**src/rtl/fetch_unit_if.sv**
```systemverilog
// Fetch-stage bus: pipeline control in, memory address and IF/ID bundle out.
interface fetch_unit_if #(
    parameter int WIDTH = 32
);
    logic             stall;
    logic             branch_taken;
    logic [WIDTH-1:0] branch_target;
    logic [WIDTH-1:0] mem_data;
    logic [WIDTH-1:0] pc_out;
    logic [WIDTH-1:0] if_instr;
    logic [WIDTH-1:0] if_pc;
    logic             if_valid;
    logic             halted;
    logic [WIDTH-1:0] fetch_count;

    modport master (
        input  stall, branch_taken, branch_target, mem_data,
        output pc_out, if_instr, if_pc, if_valid, halted, fetch_count
    );

    modport slave (
        output stall, branch_taken, branch_target, mem_data,
        input  pc_out, if_instr, if_pc, if_valid, halted, fetch_count
    );
endinterface

```
**src/rtl/fetch_unit.sv**
```systemverilog
// Instruction fetch: owns the PC, captures memory words into IF/ID,
// handles stall, branch redirect and end-of-program halt.
module fetch_unit #(
    parameter int WIDTH               = 32,
    parameter int INSTRACTION_NUMBERS = 16,
    parameter int RESET_PC            = 0
) (
    input  logic         clk,
    input  logic         rst,
    fetch_unit_if.master bus
);
    typedef enum logic {S_RUN, S_HALT} state_t;

    localparam logic [WIDTH-1:0] LP_N    = WIDTH'(INSTRACTION_NUMBERS);
    localparam logic [WIDTH-1:0] LP_LAST = WIDTH'(INSTRACTION_NUMBERS - 1);
    localparam logic [WIDTH-1:0] LP_RST  = WIDTH'(RESET_PC);

    state_t           r_state;
    logic [WIDTH-1:0] r_pc;
    logic [WIDTH-1:0] r_instr;
    logic [WIDTH-1:0] r_ipc;
    logic             r_valid;
    logic [WIDTH-1:0] r_count;

    state_t           w_state;
    logic [WIDTH-1:0] w_pc;
    logic [WIDTH-1:0] w_instr;
    logic [WIDTH-1:0] w_ipc;
    logic             w_valid;
    logic [WIDTH-1:0] w_count;

    always_ff @(posedge clk or negedge rst) begin
        if (!rst) begin
            r_state <= S_RUN;
            r_pc    <= LP_RST;
            r_instr <= '0;
            r_ipc   <= '0;
            r_valid <= 1'b0;
            r_count <= '0;
        end else begin
            r_state <= w_state;
            r_pc    <= w_pc;
            r_instr <= w_instr;
            r_ipc   <= w_ipc;
            r_valid <= w_valid;
            r_count <= w_count;
        end
    end

    always_comb begin
        w_state = r_state;
        w_pc    = r_pc;
        w_instr = r_instr;
        w_ipc   = r_ipc;
        w_valid = r_valid;
        w_count = r_count;
        unique case (r_state)
            S_RUN: begin
                // Only an out-of-range reset PC can reach this branch.
                if (r_pc >= LP_N) begin
                    w_state = S_HALT;
                    w_valid = 1'b0;
                end else if (bus.branch_taken) begin
                    w_valid = 1'b0;
                    w_instr = '0;
                    if (bus.branch_target < LP_N) begin
                        w_pc = bus.branch_target;
                    end else begin
                        w_state = S_HALT;
                    end
                end else if (!bus.stall) begin
                    w_instr = bus.mem_data;
                    w_ipc   = r_pc;
                    w_valid = 1'b1;
                    w_count = r_count + 1'b1;
                    if (r_pc == LP_LAST) begin
                        w_state = S_HALT;
                    end else begin
                        w_pc = r_pc + 1'b1;
                    end
                end
            end
            S_HALT: begin
                if (!bus.stall) begin
                    w_valid = 1'b0;
                end
            end
            default: begin
                w_state = S_HALT;
            end
        endcase
    end

    assign bus.pc_out      = r_pc;
    assign bus.if_instr    = r_instr;
    assign bus.if_pc       = r_ipc;
    assign bus.if_valid    = r_valid;
    assign bus.halted      = (r_state == S_HALT);
    assign bus.fetch_count = r_count;
endmodule
```
**src/flat_wrapper.sv**
```systemverilog
// flat-port wrapper written by rule: the top's interface ports become plain ports
module fetch_unit_flat 
#(
    parameter int WIDTH               = 32,
    parameter int INSTRACTION_NUMBERS = 16,
    parameter int RESET_PC            = 0
)
  (clk, rst, bus_stall, bus_branch_taken, bus_branch_target, bus_mem_data, bus_pc_out, bus_if_instr, bus_if_pc, bus_if_valid, bus_halted, bus_fetch_count);
  fetch_unit_if #(.WIDTH(WIDTH)) bus_i ();
  input  logic clk;
  input  logic rst;
  input wire logic [$bits(bus_i.stall)-1:0] bus_stall;
  input wire logic [$bits(bus_i.branch_taken)-1:0] bus_branch_taken;
  input wire logic [$bits(bus_i.branch_target)-1:0] bus_branch_target;
  input wire logic [$bits(bus_i.mem_data)-1:0] bus_mem_data;
  output wire logic [$bits(bus_i.pc_out)-1:0] bus_pc_out;
  output wire logic [$bits(bus_i.if_instr)-1:0] bus_if_instr;
  output wire logic [$bits(bus_i.if_pc)-1:0] bus_if_pc;
  output wire logic [$bits(bus_i.if_valid)-1:0] bus_if_valid;
  output wire logic [$bits(bus_i.halted)-1:0] bus_halted;
  output wire logic [$bits(bus_i.fetch_count)-1:0] bus_fetch_count;
  assign bus_i.stall = bus_stall;
  assign bus_i.branch_taken = bus_branch_taken;
  assign bus_i.branch_target = bus_branch_target;
  assign bus_i.mem_data = bus_mem_data;
  assign bus_pc_out = bus_i.pc_out;
  assign bus_if_instr = bus_i.if_instr;
  assign bus_if_pc = bus_i.if_pc;
  assign bus_if_valid = bus_i.if_valid;
  assign bus_halted = bus_i.halted;
  assign bus_fetch_count = bus_i.fetch_count;
  fetch_unit #(.WIDTH(WIDTH), .INSTRACTION_NUMBERS(INSTRACTION_NUMBERS), .RESET_PC(RESET_PC)) u_core (.clk(clk), .rst(rst), .bus(bus_i));
endmodule
```
**config.mk**
```make
export PLATFORM = ihp-sg13g2
export DESIGN_NAME = fetch_unit_flat
export DESIGN_NICKNAME = d
export VERILOG_FILES = /design/src/rtl/fetch_unit_if.sv /design/src/rtl/fetch_unit.sv /design/src/flat_wrapper.sv
export SDC_FILE = /design/constraint.sdc
export NUM_CORES = 1
export LEC_CHECK = 0
export ABC_AREA = 1
export ABC_CLOCK_PERIOD_IN_PS = 1950
export BUFFER_PORTS_ARGS = -buffer_cell sg13g2_buf_2
export CAP_MARGIN = 20
export CORE_ASPECT_RATIO = 0.75
export CORE_MARGIN = 25
export CORE_UTILIZATION = 50
export DETAILED_ROUTE_END_ITERATION = 8
export PLACE_DENSITY = 0.83
export SLEW_MARGIN = 25
export SYNTH_ARGS = -nofsm -noshare
export SYNTH_HDL_FRONTEND = slang
export SYNTH_SLANG_ARGS = --single-unit
```
**constraint.sdc**
```tcl
create_clock -name clk -period 1.95 [get_ports clk]
set_input_delay 0.0975 -clock clk [delete_from_list [all_inputs] [get_ports clk]]
set_output_delay 0.0975 -clock clk [all_outputs]
set_load 0.01 [all_outputs]
```
* Word level (Yosys, flattened, before mapping)
Cells that the tools add are included.
** Operators by class
- Add/subtract/negate cells :: 2
- Magnitude comparators :: 2
- Eq/ne operators :: 6
- Muxes and demuxes :: 17
- Bitwise logic cells :: 4
- Reduce and logical (&&, ||, !) cells :: 4
** Operator list (number)
- 32-bit two-way mux :: 6
- 32-bit by 1-bit adder with 32-bit output, second input constant :: 2
- 32-bit by 4-bit == test with 1-bit output, second input constant :: 1
- 32-bit by 5-bit greater-or-equal comparator with 1-bit output, second input constant :: 1
- 32-bit by 5-bit < comparator with 1-bit output, second input constant :: 1
- 1-bit two-way mux :: 10
- 5-bit AND reduction :: 1
- 2-bit by 1-bit inequality test with 1-bit output, second input constant :: 2
- 2-bit inequality test, second input constant :: 2
- 4-bit by 3-bit inequality test with 1-bit output, second input constant :: 1
- 1-bit inverter :: 4
- 4-bit AND reduction :: 1
- 3-bit AND reduction :: 1
- 1-bit one-hot mux with 2 select lines :: 1
- 2-bit AND reduction :: 1
** Storage, ports and cells
- Flip-flop bits (word level) :: 130
- Input port bits :: 68
- Word-level logic and storage cells :: 41

* Depth between registers and ports, before layout
Gate-level depths: netlist of the first run.
- Depth in word-level cells :: 6
- Depth in mapped cells :: 15
- Gate-level depth less buffers :: 15

* Least setup slack after synthesis of the first run
No wires, ideal clock.
- Path type :: register to register
- From :: reg u_core.r_count[1] (netlist: u_core.bus.fetch_count[1])
- To :: reg u_core.r_count[24] (netlist: u_core.bus.fetch_count[24])
- Arrival time :: 1.617 ns
- Slack :: 0.208 ns
- Stages on the path, launching flop included :: 15
- Buffers on the path :: 0
- Path through :: dfrbpq_1 nand2_2 nor2_2 nand4_1 nor3_2 nand4_1 nor3_1 nand4_1 nor2_1 and2_1 and2_2 nand3_1 nand2b_2 nor2b_2 xnor2_1
** On the way
- Word-level cells in the longest chain between the ends :: 1
** Ends and longest elaborated chain
- from (decl) :: RTL line fetch_unit.sv:23 : logic [WIDTH-1:0] r_count;
- from (signal assigned) :: RTL line fetch_unit.sv:46 : r_count <= w_count;
- 32-bit by 1-bit adder with 32-bit output :: RTL line fetch_unit.sv:75 : w_count = r_count + 1'b1;
No other way between the ends.
A chain may end at the register's enable or synchronous reset.

* Worst setup path after layout of the first run
Ends and elaborated chain as after synthesis.

==> results of run 1 <==
placed cells by master, fill, tap and decap left out, types with 5 or more instances in the layout:
master / instances
buf_8: 33
buf_16: 16
o21ai_1: 51
dfrbpq_1: 126
nor3_2: 8
nand3_1: 14
dlygate4sd3_1: 39
xnor2_1: 20
buf_2: 201
nand2_2: 5
nand2_1: 61
nand4_1: 7
nor4_1: 11
buf_1: 64
nor2b_1: 30
xor2_1: 8
nor2_1: 13
inv_1: 57
cell families (layout without fill, tap and decap cells):
logic type / Yosys count / after routing
compound gates: 56 / 56
xor+xnor: 28 / 28
buf+inv: 98 / 411
flops: 130 / 130
simple gates: 168 / 168
critical path: cells and delay by family, from the launching register on:
kind                   cells  cell delay (ns)
flip-flops                 1             0.19
AND/OR/NAND/NOR           13             1.42
buffers and inverters      1             0.14
XOR/XNOR                   1             0.09
worst paths after layout:
check / startpoint / to / slack [ns] / depth (start not counted)
worst max-delay path: u_core.bus.fetch_count[1] / u_core.bus.fetch_count[24] / -0.02 / 15
worst min-delay path: bus_branch_taken / u_core.bus.pc_out[0] / 0.03 / 4
worst max register to register: u_core.bus.fetch_count[1] / u_core.bus.fetch_count[24] / -0.02 / 15
worst min register to register: u_core.bus.pc_out[23] / u_core.bus.pc_out[23] / 0.22 / 0
max in group asynchronous: rst / u_core.bus.pc_out[4] / 0.93 / 5
min in group asynchronous: rst / u_core.bus.fetch_count[6] / 0.34 / 2
layout make-up:
type	instances	share of cell area, %
flip-flops and latches	130	46.82
repair buffers	305	21.59
multi-input cells	252	18.27
clock buffers	49	11.05
inverters	55	2.199
clock inverters	2	0.07995
registers in the layout, summed over array words and instances (netlist names):
name / cells
u_core.bus.fetch_count: 32
u_core.bus.if_instr: 32
u_core.bus.if_pc: 32
u_core.bus.pc_out: 32
u_core.bus.halted: 1
u_core.bus.if_valid: 1
layer usage:
layer | vias up | GRT usage (%) | share of wire, %
Metal5 | - | 0 | 0
Metal4 | 0 | 0.3128 | 2.6
Metal3 | 81 | 14.06 | 45
Metal2 | 2003 | 21.57 | 53
Metal1 | 2245 | - | -
power breakdown:
| group | switching (W) | internal, W |
|---|---|---|
| combinational | 0.000109 | 0.000120 |
| clock | 0.000970 | 0.00243 |
| sequential | 0.0000187 | 0.00364 |
| total | 0.00110 | 0.00618 |
what timing repair did:
| action | in CTS | in global routing |
|---|---|---|
| hold buffers | 39 | 0 |
| setup endpoints to repair | 5 | 36 |
| endpoints found under the hold margin | 39 | 0 |
| gates resized for setup | 0 | 18 |
| setup buffers | 1 | 27 |
| pin swaps | 0 | 13 |
stage by stage:
stage | setup slack (ns) | setup TNS (ns) | instances | instance area, um2
after detailed placement | -0.03834 | -0.07561 | 678 | 11190
after global placement | 0.08903 | 0 | 678 | 11190
after CTS | 0.009394 | 0 | 769 | 13350
final | -0.01911 | -0.01911 | 793 | 13620
after floorplan | 0.2081 | 0 | 480 | 9393
after global routing | -0.1944 | -1.657 | 793 | 13620
==> impl_metrics.yaml, run 1 <==
yosys:
  netlist_instances: 480
  yosysMostFrequentCell: "dfrbpq_1"
  synth_area_um2: 9393
  synth_ff_type: "dfrbpq_1"
  avgSynthCellArea_um2: 19.57
  synthMuxAreaShare_pct: 0
  synth_simple_gate_area_share_pct: 15.94
  syn-num-nets: 548
  yosysSeqAreaShare_pct: 67.80
  ys_warn_count: 1
  synth_top_area_share_pct: 67.80
  ys_types: 25
  ys_ff_latch: 130
  synth_xor_area_share_pct: 4.327
  synth_commonest_cells: "dfrbpq_1 (130), nand2_1 (63), inv_1 (55)"
  synth_area_leaders: "dfrbpq_1 (68%), o21ai_1 (4.9%), nand2_1 (4.9%)"
  synth_compound_area_share_pct: 5.427
  yosys.area.top_type: "dfrbpq_1"
  synth_comb_area_leader: "simple AND/OR/NAND/NOR gates"
route:
  drc: 0
  viasPerCell: 5.459
  avgRoutedWirePerCell_um: 29.80
  wl_metal4_um: 614
  num_vias: 4329
  first_pass_iters: 4
  wl_metal2_um: 12450
  route.metal3.wl_um: 10570
  ant_nets: 0
  drt_iter0_drc: 242
  wl_um: 23630
clocking:
  clkTransAtPathRegs_ns: 0.02
  htreeDepth: 5
  clk_path_buf_depth: 3
  clock_sinks: 130
  clockRootBuffer: "buf_8"
  clock_latency_ns: 0.37
  cts_tree: "done"
  cts_made_buffers: 49
placement:
  post-dp-hpwl_um: 16780
  globalplace.congestion: 0.6103
  port_buffers: 197
cells_and_area:
  final_core_util_pct: 73.81
  drive_gt1_share_pct: 35.31
  num-fill-cells: 739
  seq_area_um2: 6376
  num_antenna_cells: 0
  area_growth_pct: 44.97
  multi_input_area_um2: 2488
  nNetsFinal: 861
floorplanning:
  initial_core_util_pct: 50.91
  io_pins: 198
  dieArea_um2: 35130
  fp.dieH_um: 168.7
  core_area_um2: 18450
  die_w_um: 208.3
  rows: 31
  taps: 0
sta:
  worstMarginPinSlew_ns: 0.3101
  finClkSkew_ns: 0.01042
  setup_slack_ns: -0.01911
  setup_viol: 1
  slew-limit-headroom_pct: 87.63
  clock.fmax_mhz: 507.8
  fin_crit_sh_pct: 101.0
  fanout_violations: 1
  whs_ns: 0.03324
  slew_violations: 0
  rsz0062_at_grt: "yes"
  hold_violations: 0
  fin_crit_ns: 1.969
run_status:
  status: "finished, violations left"
  violations: "fanout limit, setup timing"
global_routing:
  grt_start_max_net_pins: 17
  grt_pass1_wl_um: 34100
  antenna_found_initial: 0
  overflow: 0
  grtUsageTotal_pct: 8.788
  grt_pass1_vias: 4503
critical_path:
  path_cells: "nand2_2 > nor2_2 > nand4_1 > nor3_2 > nand4_1 > nor3_2 > nand4_1 > buf_2 > nor2_2 > and2_1 > and2_2 > nand3_1 > nand2b_2 > nor2b_2 > xnor2_1"
  critPathMaxFanout: 3
  worstSetupStartpointType: "flop"
  path_class: "reg -> reg"
  arrival_ns: 2.21
  cp_common_cell: "nand4_1"
  end_kind: "flop"
  max_stage_delay_ns: 0.20
  cp_slowest_cell: "nand4_1"
  crit_required_ns: 2.19
pwr:
  p_leak_nw: 435.0
  ir_worst_vdd_uv: 4490
  finalPower_w: 0.007282
  pwr_density_cell_nw_per_um2: 534.7
job:
  drv_cap: 0
min_path:
  hold_path_class: "in -> reg"
Power figures use the tool's default switching activity.
==> run 2: changes to the inputs <==
--- a/config.mk
+++ b/config.mk
@@ -5,7 +5,6 @@
 export SDC_FILE = /design/constraint.sdc
 export NUM_CORES = 1
 export LEC_CHECK = 0
-export ABC_AREA = 1
 export ABC_CLOCK_PERIOD_IN_PS = 1950
 export BUFFER_PORTS_ARGS = -buffer_cell sg13g2_buf_2
 export CAP_MARGIN = 20
@@ -13,7 +12,7 @@
 export CORE_MARGIN = 25
 export CORE_UTILIZATION = 50
 export DETAILED_ROUTE_END_ITERATION = 8
-export PLACE_DENSITY = 0.83
+export PLACE_DENSITY = 0.84
 export SLEW_MARGIN = 25
 export SYNTH_ARGS = -nofsm -noshare
 export SYNTH_HDL_FRONTEND = slang
==> run 2 against run 1 <==
Net effect:
- the flow finishes with violations (fanout limit)
- area after synthesis fell by 3.3%
- largest cell class unchanged
- clock-buffer cell count did not move
- critical path depth fell by 6
- non-clock buffer count fell by 21
- clock skew fell by 0.0046 ns
- critical path type unchanged
- power fell by 1.5%
- first-iteration DRC count rose by 19%
==> impl_metrics.yaml, run 2 <==
run_status:
  status: "finished, violations left"
  violations: "fanout limit"
sta:
  finClkSkew_ns: 0.005784
  whs_ns: 0.05772
  slew-limit-headroom_pct: 87.74
  hold_violations: 0
  clock.fmax_mhz: 541.5
  setup_viol: 0
  fanout_violations: 1
  setup_tns_ns: 0
  fin_crit_sh_pct: 94.70
  slew_violations: 0
  worstMarginPinSlew_ns: 0.3073
  fin_crit_ns: 1.847
placement:
  globalplace.congestion: 0.6186
  port_buffers: 197
  post-dp-hpwl_um: 17180
  dp_cells: 620
floorplanning:
  taps: 0
  core_area_um2: 17580
  fp.dieH_um: 166.7
  initial_core_util_pct: 51.67
  die_w_um: 205.6
  rows: 30
  dieArea_um2: 34290
  io_pins: 198
clocking:
  clockRootBuffer: "buf_8"
  clock_latency_ns: 0.37
  clkTransAtPathRegs_ns: 0.02
  cts_made_buffers: 49
  clk_path_buf_depth: 3
  clock_sinks: 130
  cts_tree: "done"
  htreeDepth: 5
pwr:
  p_int_w: 0.006116
  ir_worst_vdd_uv: 4671
  clockPowerShare_pct: 47.7
  p_comb_share_pct: 2.1
  seq_power_share_pct: 50.2
  sw_frac_of_total_pct: 14.71
  pwr_density_cell_nw_per_um2: 544.9
  p_leak_nw: 403.1
  switching_power_w: 0.001055
critical_path:
  end_kind: "flop"
  cp_slowest_cell: "dlygate4sd3_1"
  critPathMaxFanout: 3
  arrival_ns: 2.08
  path_cells: "nor4_2 > nand4_1 > buf_1 > nor4_2 > buf_1 > and2_1 > nand3_1 > dlygate4sd3_1 > o21ai_1"
  worstSetupStartpointType: "flop"
  max_stage_delay_ns: 0.41
  crit_required_ns: 2.18
  path_class: "reg -> reg"
yosys:
  ys_types: 24
  yosys.area.top_type: "dfrbpq_1"
  netlist_instances: 419
  ys_warn_count: 1
  synth_area_um2: 9085
  synth_commonest_cells: "dfrbpq_1 (130), inv_1 (41), buf_1 (40)"
  synth_top_area_share_pct: 70.11
  yosysMostFrequentCell: "dfrbpq_1"
  synth_area_leaders: "dfrbpq_1 (70%), a22oi_1 (3.9%), xnor2_1 (3.5%)"
  avgSynthCellArea_um2: 21.68
  yosysSeqAreaShare_pct: 70.11
  syn-num-nets: 487
  synth_ff_type: "dfrbpq_1"
  ys_ff_latch: 130
route:
  viasPerCell: 6.013
  num_vias: 4287
  avgRoutedWirePerCell_um: 34.10
  drc: 0
  drt_iter0_drc: 287
  wl_um: 24310
  first_pass_iters: 4
  ant_nets: 0
job:
  drv_cap: 0
global_routing:
  grt_pass1_wl_um: 35210
  grtUsageTotal_pct: 9.315
  grt_start_max_net_pins: 17
  grt_pass1_vias: 4438
  antenna_found_initial: 0
  overflow: 0
cells_and_area:
  stdcell_count: 713
  final_cell_mix: "buf_2 (203), dfrbpq_1 (130), inv_1 (43)"
  final_core_util_pct: 74.86
  nNetsFinal: 781
  num_antenna_cells: 0
  area_growth_pct: 44.88
  num-fill-cells: 694
  drive_gt1_share_pct: 36.33
  layout_commonest_cell: "buf_2"
min_path:
  hold_path_class: "in -> reg"
-- run 2: changes by cell type after synthesis, sizes merged, moves of 3 or more --
| cell | delta |
|---|---|
| a22oi | +32 |
| and3 | -4 |
| inv | -14 |
| mux2 | +5 |
| nand2 | -47 |
| nand4 | +3 |
| nor2 | -5 |
| nor4 | +5 |
| o21ai | -44 |
| or2 | +6 |
-- run 2: logic make-up after synthesis --
kind of cell,Yosys count,share of synthesized area [%]
compound gates,47,5.399
xor+xnor,32,5.114
buf+inv,82,5.753
flops,130,70.11
mux,5,0.9987
simple gates,123,12.62
-- run 2: timing repair --
item                                    4_1_cts  5_1_grt
setup buffers                                 0        2
endpoints found under the setup margin        0       29
hold buffers                                 40        0
gates resized for setup                       0        4
hold endpoints to repair                     43        0
-- run 2: final timing paths --
check	from	end	depth (start not counted)	slack, ns
setup / recovery	u_core.bus.pc_out[12]	u_core.bus.pc_out[1]	9	0.10
hold / removal	bus_branch_taken	u_core.bus.pc_out[3]	3	0.06
setup reg to reg	u_core.bus.pc_out[12]	u_core.bus.pc_out[1]	9	0.10
hold reg to reg	u_core.bus.pc_out[23]	u_core.bus.pc_out[23]	0	0.21
max in group asynchronous	rst	u_core.bus.if_instr[4]	5	0.91
min in group asynchronous	rst	u_core.bus.pc_out[28]	2	0.34
-- run 2: layout make-up --
cell class | instances | area [um2] | share of cell area (%)
multi-input cells | 207 | 2230 | 16.94
clock buffers | 49 | 1504 | 11.43
flip-flops and latches | 130 | 6369 | 48.39
clock inverters | 2 | 10.89 | 0.08271
inverters | 41 | 223.2 | 1.696
repair buffers | 284 | 2825 | 21.46
-- run 2: critical path, delay by kind of cell, from the launching register on --
family,cells,cell delay (ns)
and+or+nand+nor,5,0.77
DFF,1,0.20
AOI/OAI and AO/OA,1,0.04
buffers and inverters,3,0.70
-- run 2: power by group through the flow --
stage | Clock [W] | Combinational (W) | Sequential [W]
floorplan | 0 | 0.00000591 | 0.00363
global placement | 0 | 0.0000931 | 0.00363
detailed placement | 0 | 0.0000969 | 0.00363
CTS | 0.00342 | 0.000145 | 0.00360
global route | 0.00357 | 0.000160 | 0.00360
finish | 0.00342 | 0.000150 | 0.00360
-- run 2: routing by layer --
metal	routed length [um]	up-vias	GRT usage, %
Metal1	-	2092	-
Metal2	13300	2088	23.85
Metal3	10390	107	14.31
Metal4	620	0	0.08886
Metal5	0	-	0
-- run 2: stage by stage --
stage	cell area, um2	power, W	setup slack, ns
floorplan	9085	0.003639	0.3953
detailed placement	10940	0.003727	0.1924
finish	13160	0.007172	0.1033
CTS	13110	0.007170	0.04512
global placement	10940	0.003724	0.2296
global route	13160	0.007330	-0.006482
==> run 3: changes to the inputs <==
--- a/config.mk
+++ b/config.mk
@@ -9,10 +9,9 @@
 export BUFFER_PORTS_ARGS = -buffer_cell sg13g2_buf_2
 export CAP_MARGIN = 20
 export CORE_ASPECT_RATIO = 0.75
-export CORE_MARGIN = 25
 export CORE_UTILIZATION = 50
 export DETAILED_ROUTE_END_ITERATION = 8
-export PLACE_DENSITY = 0.84
+export PLACE_DENSITY = 0.93
 export SLEW_MARGIN = 25
 export SYNTH_ARGS = -nofsm -noshare
 export SYNTH_HDL_FRONTEND = slang
==> run 3 against run 2 <==
Net effect:
- the run still ends with fanout limit unresolved
- final area down 0.62%
- via count down 3.5%
- worst setup slack better by 0.077 ns
- sequential cell count is the same
- final cell count shrank 0.28%
- critical endpoint is now u_core.bus.pc_out[2]
- largest cell class unchanged
- largest power group unchanged
==> impl_metrics.yaml, run 3 (synthesis gave the netlist of run 2 again) <==
run_status:
  status: "finished, violations left"
  violations: "fanout limit"
placement:
  post-dp-hpwl_um: 15630
  dp_cells: 620
  globalplace.congestion: 0.6285
  port_buffers: 197
cells_and_area:
  nNetsFinal: 779
  stdcell_count: 711
  area_growth_pct: 43.98
  num_antenna_cells: 0
  layout_commonest_cell: "buf_2"
  drive_gt1_share_pct: 35.86
  final_cell_mix: "buf_2 (203), dfrbpq_1 (130), inv_1 (43)"
sta:
  fanout_violations: 1
  clock.fmax_mhz: 564.9
  setup_viol: 0
  fin_crit_ns: 1.770
  slew-limit-headroom_pct: 80.34
  slew_violations: 0
  hold_violations: 0
  worstMarginPinSlew_ns: 0.4930
  fin_crit_sh_pct: 90.78
  setup_tns_ns: 0
  rsz0062_at_grt: "no"
  finClkSkew_ns: 0.008661
  whs_ns: 0.03020
floorplanning:
  fp.dieH_um: 151.7
  initial_core_util_pct: 51.67
  io_pins: 198
  dieArea_um2: 28930
  die_w_um: 190.6
  core_area_um2: 17580
  rows: 30
  taps: 0
pwr:
  p_leak_nw: 411.0
  pwr_density_cell_nw_per_um2: 546.2
  ir_worst_vdd_uv: 10300
route:
  first_pass_iters: 4
  wl_metal2_um: 11260
  drc: 0
  avgRoutedWirePerCell_um: 30.15
  num_vias: 4138
  viasPerCell: 5.820
  route.metal3.wl_um: 9416
  wl_um: 21440
  drt_iter0_drc: 218
  ant_nets: 0
  wl_metal4_um: 763
global_routing:
  grt_pass1_vias: 4348
  overflow: 0
  grt_pass1_wl_um: 32210
  grt_start_max_net_pins: 17
  antenna_found_initial: 0
  grtUsageTotal_pct: 9.827
clocking:
  clock_sinks: 130
  clock_latency_ns: 0.36
  clockRootBuffer: "buf_8"
  clk_path_buf_depth: 3
  cts_made_buffers: 49
  clkTransAtPathRegs_ns: 0.02
  htreeDepth: 5
  cts_tree: "done"
critical_path:
  crit_required_ns: 2.19
  path_class: "reg -> reg"
  worstSetupStartpointType: "flop"
  arrival_ns: 2.01
  critPathMaxFanout: 4
  end_kind: "flop"
job:
  drv_cap: 0
min_path:
  hold_path_class: "in -> reg"
[run 3: path summary, 6_finish.rpt]
check	start	to	slack, ns	cells after the start
worst max-delay path	u_core.bus.pc_out[7]	u_core.bus.pc_out[2]	0.18	9
min in group asynchronous	rst	u_core.bus.pc_out[30]	0.35	2
max in group asynchronous	rst	u_core.bus.if_instr[13]	0.93	5
worst min register to register	u_core.bus.pc_out[20]	u_core.bus.pc_out[20]	0.22	0
worst min-delay path	bus_branch_target[0]	u_core.bus.pc_out[0]	0.03	4
worst max register to register	u_core.bus.pc_out[7]	u_core.bus.pc_out[2]	0.18	9
[run 3: worst max-delay path, stage by stage (launching register included)]
cell and delay (ns):
dfrbpq_1 0.19, nor4_1 0.17, nand4_1 0.16, buf_4 0.12
nor4_1 0.21, buf_1 0.15, and2_1 0.12, nand3_1 0.09
dlygate4sd3_1 0.39, nand3_1 0.04
[run 3: final cells by class]
cell class	count	area, um2
Inverter	41	223.2
Sequential cell	130	6369
Clock buffer	49	1504
Fill cell	667	4502
Multi-Input combinational cell	207	2197
Clock inverter	2	10.89
Timing Repair Buffer	282	2776
[run 3: where the power goes]
| group | total [W] | switching (W) | internal (W) |
|---|---|---|---|
| clock network | 0.00340 | 0.000968 | 0.00243 |
| logic | 0.000144 | 0.0000627 | 0.0000816 |
| registers | 0.00360 | 0.000000000000134 | 0.00360 |
| total | 0.00714 | 0.00103 | 0.00611 |
[run 3: repair_timing]
action / CTS / global route
resized for setup: 0 / 1
hold buffers: 39 / 0
setup buffers: 0 / 1
endpoints found under the hold margin: 38 / 0
setup endpoints to repair: 0 / 31
[run 3: metrics by stage]
step	worst slack, ns	cell area [um2]	util [%]	power (W)
global placement	0.2187	10910	62.05	0.003722
detailed placement	0.07937	10910	62.05	0.003726
CTS	0.07706	13060	74.29	0.007156
finish	0.1798	13080	74.40	0.007144
floorplan	0.3953	9085	-	0.003639
global route	0.05613	13080	74.40	0.007313
[run 3: metal layers]
metal / track usage (%) / vias to the layer above / share of wire, %
Metal2: 24.63 / 1922 / 53
Metal3: 15.42 / 128 / 44
Metal1: - / 2088 / -
Metal5: 0 / - / 0
Metal4: 0.2287 / 0 / 3.6
